==> src/rtl/piso_serializer.sv <==
// piso_serializer: parallel-in serial-out transmitter.
//
// Accepts a WIDTH-bit word over a valid/ready handshake and shifts it out one
// bit per clock with a per-bit valid strobe and a last-bit marker.
//
// Optional feature: define PISO_PARITY_EN to append one even-parity bit
// (XOR of the accepted word) after the data bits of every frame.
//
// Parameters:
//   WIDTH      data word width in bits (>= 2)
//   LSB_FIRST  0 = shift MSB first, 1 = shift LSB first
//
// Ports:
//   clk           system clock, rising-edge active
//   reset         asynchronous active-low reset
//   load_valid    parallel_in holds a word to transmit
//   load_ready    block can accept a word this cycle (decoded from state)
//   parallel_in   word to serialize
//   serial_out    current serial bit
//   serial_valid  serial_out carries a valid bit this cycle
//   last          serial_out is the final bit of the frame
//   busy          a frame is in progress
module piso_serializer #(
  parameter int unsigned WIDTH     = 8,
  parameter int unsigned LSB_FIRST = 0
) (
  input  logic             clk,
  input  logic             reset,
  input  logic             load_valid,
  output logic             load_ready,
  input  logic [WIDTH-1:0] parallel_in,
  output logic             serial_out,
  output logic             serial_valid,
  output logic             last,
  output logic             busy
);

  localparam int unsigned CNT_W = $clog2(WIDTH + 1);
  localparam logic [CNT_W-1:0] CNT_LAST = CNT_W'(WIDTH - 1);

`ifdef PISO_PARITY_EN
  typedef enum logic [1:0] {
    IDLE   = 2'd0,
    SHIFT  = 2'd1,
    PARITY = 2'd2
  } state_e;
`else
  typedef enum logic {
    IDLE  = 1'b0,
    SHIFT = 1'b1
  } state_e;
`endif

  state_e           state_q, state_d;
  logic [WIDTH-1:0] shreg_q, shreg_d;
  logic [CNT_W-1:0] cnt_q, cnt_d;
`ifdef PISO_PARITY_EN
  logic             parity_q, parity_d;
`endif

  logic             accept;
  logic             data_last;
  logic             final_cycle;
  logic             out_bit;

  // Last data bit of the frame is on the line.
  assign data_last = (state_q == SHIFT) && (cnt_q == CNT_LAST);

  // Final cycle of the frame: the slot in which a follow-on word may load.
`ifdef PISO_PARITY_EN
  assign final_cycle = (state_q == PARITY);
`else
  assign final_cycle = data_last;
`endif

  // Ready is a pure state decode so it never depends on load_valid.
  assign load_ready = (state_q == IDLE) || final_cycle;
  assign accept     = load_valid && load_ready;

  // Bit at the output end of the shift register.
  assign out_bit = (LSB_FIRST != 0) ? shreg_q[0] : shreg_q[WIDTH-1];

  // Output decode from registered state.
  always_comb begin
    serial_out   = 1'b0;
    serial_valid = (state_q != IDLE);
    busy         = (state_q != IDLE);
    last         = final_cycle;
    if (state_q == SHIFT) begin
      serial_out = out_bit;
    end
`ifdef PISO_PARITY_EN
    else if (state_q == PARITY) begin
      serial_out = parity_q;
    end
`endif
  end

  // Next-state and datapath update.
  always_comb begin
    state_d  = state_q;
    shreg_d  = shreg_q;
    cnt_d    = cnt_q;
`ifdef PISO_PARITY_EN
    parity_d = parity_q;
`endif

    unique case (state_q)
      IDLE: begin
        if (accept) begin
          state_d  = SHIFT;
          shreg_d  = parallel_in;
          cnt_d    = '0;
`ifdef PISO_PARITY_EN
          parity_d = ^parallel_in;
`endif
        end
      end

      SHIFT: begin
        shreg_d = (LSB_FIRST != 0) ? (shreg_q >> 1) : (shreg_q << 1);
        if (cnt_q == CNT_LAST) begin
`ifdef PISO_PARITY_EN
          state_d = PARITY;
`else
          // Back-to-back: a word accepted on the last bit restarts the frame.
          if (accept) begin
            state_d = SHIFT;
            shreg_d = parallel_in;
            cnt_d   = '0;
          end else begin
            state_d = IDLE;
          end
`endif
        end else begin
          cnt_d = cnt_q + CNT_W'(1);
        end
      end

`ifdef PISO_PARITY_EN
      PARITY: begin
        if (accept) begin
          state_d  = SHIFT;
          shreg_d  = parallel_in;
          cnt_d    = '0;
          parity_d = ^parallel_in;
        end else begin
          state_d  = IDLE;
        end
      end
`endif

      default: begin
        state_d = IDLE;
      end
    endcase
  end

  // State and datapath registers.
  always_ff @(posedge clk or negedge reset) begin
    if (!reset) begin
      state_q  <= IDLE;
      shreg_q  <= '0;
      cnt_q    <= '0;
`ifdef PISO_PARITY_EN
      parity_q <= 1'b0;
`endif
    end else begin
      state_q  <= state_d;
      shreg_q  <= shreg_d;
      cnt_q    <= cnt_d;
`ifdef PISO_PARITY_EN
      parity_q <= parity_d;
`endif
    end
  end

endmodule

==> config.mk <==
export PLATFORM = asap7
export DESIGN_NAME = piso_serializer
export DESIGN_NICKNAME = d
export VERILOG_FILES = /design/src/rtl/piso_serializer.sv
export SDC_FILE = /design/constraint.sdc
export NUM_CORES = 1
export LEC_CHECK = 0
export BUFFER_PORTS_ARGS = -buffer_cell BUFx4_ASAP7_75t_R
export CORE_ASPECT_RATIO = 0.6
export CORE_MARGIN = 2.5
export CORE_UTILIZATION = 35
export CORNER = TC
export CTS_BUF_LIST = BUFx8_ASAP7_75t_R
export DETAILED_ROUTE_END_ITERATION = 10
export PLACE_DENSITY = 0.67
export SETUP_SLACK_MARGIN = 10.0
export SKIP_CTS_REPAIR_TIMING = 1
export SYNTH_ARGS = -nofsm -noshare
export SYNTH_HDL_FRONTEND = slang
export SYNTH_SLANG_ARGS = --single-unit
==> constraint.sdc <==
# times in ps, capacitances in fF
create_clock -name clk -period 180 [get_ports clk]
set_input_delay 36 -clock clk [delete_from_list [all_inputs] [get_ports clk]]
set_output_delay 36 -clock clk [all_outputs]
set_load 0.5 [all_outputs]
==> results of run 1 <==
-- path summary, 6_finish.rpt --
check,startpoint,to,slack (ps)
min in group clk,parallel_in[0],shreg_q[0],26
worst min register to register,shreg_q[6],shreg_q[7],71
worst min-delay path,reset,shreg_q[0],11
max in group asynchronous,reset,shreg_q[7],156
worst max register to register,cnt_q[0],shreg_q[4],-46
worst max-delay path,cnt_q[2],last,-68
-- cell type report --
cell class	count	area share
tap	28	0.05359
multi-input combinational	38	0.2947
timing repair buffer	31	0.2067
sequential	13	0.3234
clock inverter	1	0.002871
tie	13	0.03732
clock buffer	3	0.03445
inverter	15	0.04689
-- metrics by stage --
| step | worst slack [ps] | std cells | hold WS (ps) | power (mW) |
|---|---|---|---|---|
| floorplan | -19.93 | 84 | 14.84 | 0.3202 |
| global placement | -26.50 | 131 | 42.02 | 0.3795 |
| detailed placement | -28.84 | 131 | 42.12 | 0.3814 |
| CTS | -69.28 | 135 | -3.962 | 0.4690 |
| global route | -72.52 | 142 | 12.16 | 0.5360 |
| finish | -68.48 | 142 | 10.58 | 0.5172 |
-- flip-flops by register name, indices dropped and copies added, names as in the netlist --
register,cells
busy,1
cnt_q,4
shreg_q,8
-- metal layers --
layer,track usage,share of wire,vias up
M1,-,-,316
M2,0.05737,0.38,436
M3,0.03866,0.43,66
M4,0.01961,0.14,11
M5,0.003631,0.038,0
M6,0,0,0
M7,0,0,-
-- power by group through the flow --
stage	Clock [mW]	Sequential, mW	Combinational, mW
final	0.0869	0.149	0.281
after global routing	0.0911	0.152	0.293
after CTS	0.0882	0.150	0.231
after detailed placement	0	0.151	0.230
after global placement	0	0.150	0.229
after floorplan	0	0.145	0.175
-- worst register-to-register path, stage by stage, from the launching register on --
cell,delay (ps)
DFFASRHQNx1,76
NOR2x2,23
AO31x2,34
BUFx3,23
AND2x4,21
AO221x2,32
-- cells in the mapped netlist, types with 2 or more instances --
cell,number,area [µm²]
AND3x1,5,0.4374
AO21x1,3,0.2624
AO221x2,6,0.9623
AO32x1,2,0.2333
BUFx2,3,0.2187
BUFx6f,2,0.2916
DFFASRHQNx1,13,4.928
INVx1,14,0.6124
NAND2x1,4,0.3499
NOR2x1,2,0.1750
OA21x2,3,0.3062
OAI21x1,4,0.4666
-- kinds of logic (layout without fill, tap and decap cells) --
logic type             Yosys count  after routing  share of synthesized area
other                            1             13                   0.004155
flip-flops                      13             13                     0.4681
AND/OR/NAND/NOR                 17             17                     0.1593
buffers and inverters           20             50                     0.1122
AO/OA/AOI/OAI                   21             21                     0.2562
==> flow_summary.toml, run 1 <==
[cts]
cts_buffers = 3
clock_latency_ps = 43
cts_max_level = 1
cts_root_buffer = "BUFx8"
cts_tree = "done"
clock_sinks = 13
clkTransAtPathRegs_ps = 12
clock_path_buffers = 2

[power]
switchingPower_uw = 175.9
pwr-share-seq = 0.289
internal_power_uw = 341.3
p_per_area_nw_per_um2 = 33950
leakage_nw = 12.26
ir_drop_mv = 5.866
combPwrFrac = 0.543
p_sw_frac = 0.3401
clkPwrFrac = 0.168

[die]
core_area_um2 = 26.54
die_h_um = 9.248
fp.dieW_um = 12.08
num_io_pins = 16
rows = 14
start_util = 0.3967
dieArea_um2 = 111.7

[flow_run]
maxCapViolations = 0

[route]
drc = 0
routed_wl_um = 234
drtAntennaViolNets = 0
drt-m2-wl_um = 90
num_vias = 829
via_per_inst = 5.838
drt-initial-drc-count = 22
dr_wl_m4_um = 33
drt_pre_antenna_iters = 4
wire_per_inst_um = 1.648
m3_length_um = 100

[timing]
slew_viol_final = 0
hold_viol = 0
fin_skew_ps = 1.099
finalWorstSetupSlack_ps = -68.48
fmax_ghz = 4.025
relSlewSlack = 0.8044
worst_slew_pin_slew_ps = 62.59
finalSetupViolations = 17
fin_tns_setup_ps = -627.5
finalCritPeriodShare = 1.380
fin_crit_ps = 248.5
rsz0062_at_grt = "true"

[worst_setup_path]
crit_type = "flip-flop to output pin"
worstPathArrival_ps = 212
cp.depth = 4
start_kind = "flip-flop"
critPathCaptureType = "output pin"
cp.required_ps = 144
critPathTopFamily = "flip-flops"
critical_path.cell_chain = "BUFx3 > OR5x1 > INVx1 > BUFx4f"
critPathMaxFanout = 3
max_stage_delay_ps = 62
reg2reg_depth = 5
slowest_stage = "DFFASRHQNx1"
worst-path-buf-inv = 3

[synth]
synth_cell_types = 23
synth.avg_cell_area_um2 = 0.1462
ys_warn_count = 1
synthArstFlopShare = 1.000
ys.flop_type = "DFFASRHQNx1"
synth_cells = 72
netlist_area_um2 = 10.53
yosysSeqAreaShare = 0.4681
ys_ff_latch = 13

[final_layout]
mostFrequentLayoutCells = "14 x INVx1, 13 x DFFASRHQNx1, 13 x TIEHIx1, 13 x BUFx3, 11 x BUFx4"
antenna_cells = 0
nets = 126
final_layout_size_suffix_gt1_frac = 0.4649
regArea_um2 = 4.928
multiInputGateArea_um2 = 4.491
final_common_cell = "INVx1"
fin_area_um2 = 15.24
nFillCells = 137
syn2layout_area_growth_pct = 44.73
final_util = 0.5742

[global_route]
grt.total_usage = 0.02422
grt.overflow.total = 0
grt_pass1_vias = 677
grt_max_degree = 14
grt_first_pass_wirelength_um = 350

[place]
postPlaceCellArea_um2 = 13.68
io_buffers = 15
gp_congestion = 0.4900
dp_hpwl_um = 178

[run_status]
violations = "negative setup slack"
run_status = "finished, violations left"

[worst_hold_path]
hold_path_class = "primary input to asynchronous set/reset pin"
Note: power is estimated with default switching activity, not from simulation.
==> inputs of run 2 (changes only) <==
--- a/constraint.sdc
+++ b/constraint.sdc
@@ -4,2 +4,2 @@
 set_output_delay 36 -clock clk [all_outputs]
-set_load 0.5 [all_outputs]
+set_load 5 [all_outputs]
==> flow_summary.toml, run 2 (synthesized netlist as in run 1, its figures left out) <==
[timing]
fin_crit_ps = 248.9
fmax_ghz = 4.018
fin_skew_ps = 1.370
worst_slew_pin_slew_ps = 46.11
rsz0062_at_grt = "true"
relSlewSlack = 0.8559
finalSetupViolations = 15
finalCritPeriodShare = 1.383
finalWorstSetupSlack_ps = -68.87
hold_viol = 0
slew_viol_final = 0
fin_hold_ws_ps = 9.445

[die]
fp.dieW_um = 12.08
die_h_um = 9.248
dieArea_um2 = 111.7
num_io_pins = 16
rows = 14
start_util = 0.3967
core_area_um2 = 26.54

[cts]
clock_sinks = 13
cts_max_level = 1
clock_latency_ps = 43
cts_root_buffer = "BUFx8"
cts_buffers = 3
clkTransAtPathRegs_ps = 12
clock_path_buffers = 2
cts_tree = "done"

[place]
postPlaceCellArea_um2 = 13.84
post-place-ws_ps = -25.35
gp_congestion = 0.4890
io_buffers = 15
dp_hpwl_um = 189.4

[worst_setup_path]
critPathTopFamily = "flip-flops"
max_stage_delay_ps = 62
worst-path-buf-inv = 3
critPathMaxFanout = 3
worstPathArrival_ps = 213
critPathCaptureType = "output pin"
critical_path.cell_chain = "BUFx3 > OR5x1 > INVx2 > BUFx6f"
start_kind = "flip-flop"
slowest_stage = "DFFASRHQNx1"
cp.required_ps = 144
crit_type = "flip-flop to output pin"

[final_layout]
fin_area_um2 = 15.97
syn2layout_area_growth_pct = 51.66
regMostFlops = "shreg_q"
mostFrequentLayoutCells = "17 x BUFx3, 13 x INVx1, 13 x DFFASRHQNx1, 13 x TIEHIx1, 10 x BUFx4"
largest_reg_flops = 8
antenna_cells = 0
final_common_cell = "BUFx3"
final_layout_size_suffix_gt1_frac = 0.5126
nFillCells = 135
nets = 131

[global_route]
grt_pass1_vias = 724
grt_max_degree = 14
grt_use_m3 = 0.04028
grt.total_usage = 0.02574
global_route.usage.m2 = 0.05618
use_m4 = 0.02276
grt_first_pass_wirelength_um = 361
grt.overflow.total = 0
grt_busiest_layer = "M2"

[run_status]
violations = "negative setup slack"
run_status = "finished, violations left"

[power]
leakage_nw = 13.52
p_per_area_nw_per_um2 = 36510
pwr-share-seq = 0.251
ir_drop_mv = 6.367
internal_power_uw = 369.9
clkPwrFrac = 0.151
switchingPower_uw = 212.9
p_sw_frac = 0.3653
combPwrFrac = 0.598

[route]
drtAntennaViolNets = 0
routed_wl_um = 247
via_per_inst = 5.612
drt-initial-drc-count = 11
wire_per_inst_um = 1.680
num_vias = 825
drt_pre_antenna_iters = 4
drc = 0

[flow_run]
maxCapViolations = 0

[worst_hold_path]
hold_path_class = "primary input to asynchronous set/reset pin"
==> run 2: power groups by stage <==
stage          sequential, mW  combinational, mW  clock (mW)
6_report                0.146              0.349      0.0878
5_1_grt                 0.148              0.362      0.0908
4_1_cts                 0.151              0.267      0.0879
3_5_place_dp            0.152              0.266           0
3_3_place_gp            0.151              0.265           0
2_1_floorplan           0.146              0.203           0
==> run 2: through the flow <==
stage / cells / total power, mW / util / TNS (ps)
6_report: 147 / 0.5828 / 0.6016 / -512.6
5_1_grt: 147 / 0.6008 / 0.6016 / -567.9
4_1_cts: 136 / 0.5055 / 0.5429 / -468.6
3_5_place_dp: 132 / 0.4176 / 0.5214 / -228.9
3_3_place_gp: 132 / 0.4166 / 0.5214 / -208.4
2_1_floorplan: 84 / 0.3495 / - / -288.0
==> run 2: routing by layer <==
layer  share of wire  wire [µm]
M2              0.38         93
M3              0.43        107
M4              0.12         29
M5             0.065         16
M6                 0          0
M7                 0          0
==> run 2: cell type report <==
cell class	count	area [µm²]	area share
inverters	15	0.7290	0.04566
multi-input cells	38	4.607	0.2886
clock buffers	3	0.5249	0.03288
clock inverters	1	0.04374	0.002740
repair buffers	36	3.747	0.2347
well taps	28	0.8165	0.05114
tie cells	13	0.5686	0.03562
flip-flops and latches	13	4.928	0.3087
==> run 2: final timing paths <==
check                               start    endpoint  slack (ps)  cells after the start
setup / recovery                 cnt_q[2]        last         -69                      4
hold / removal                      reset    cnt_q[0]           9                      2
setup reg to reg                 cnt_q[1]  shreg_q[5]         -44                      5
hold reg to reg                shreg_q[6]  shreg_q[7]          73                      2
max in group asynchronous           reset  shreg_q[6]         156                      2
min in group clk           parallel_in[0]  shreg_q[0]          27                      2
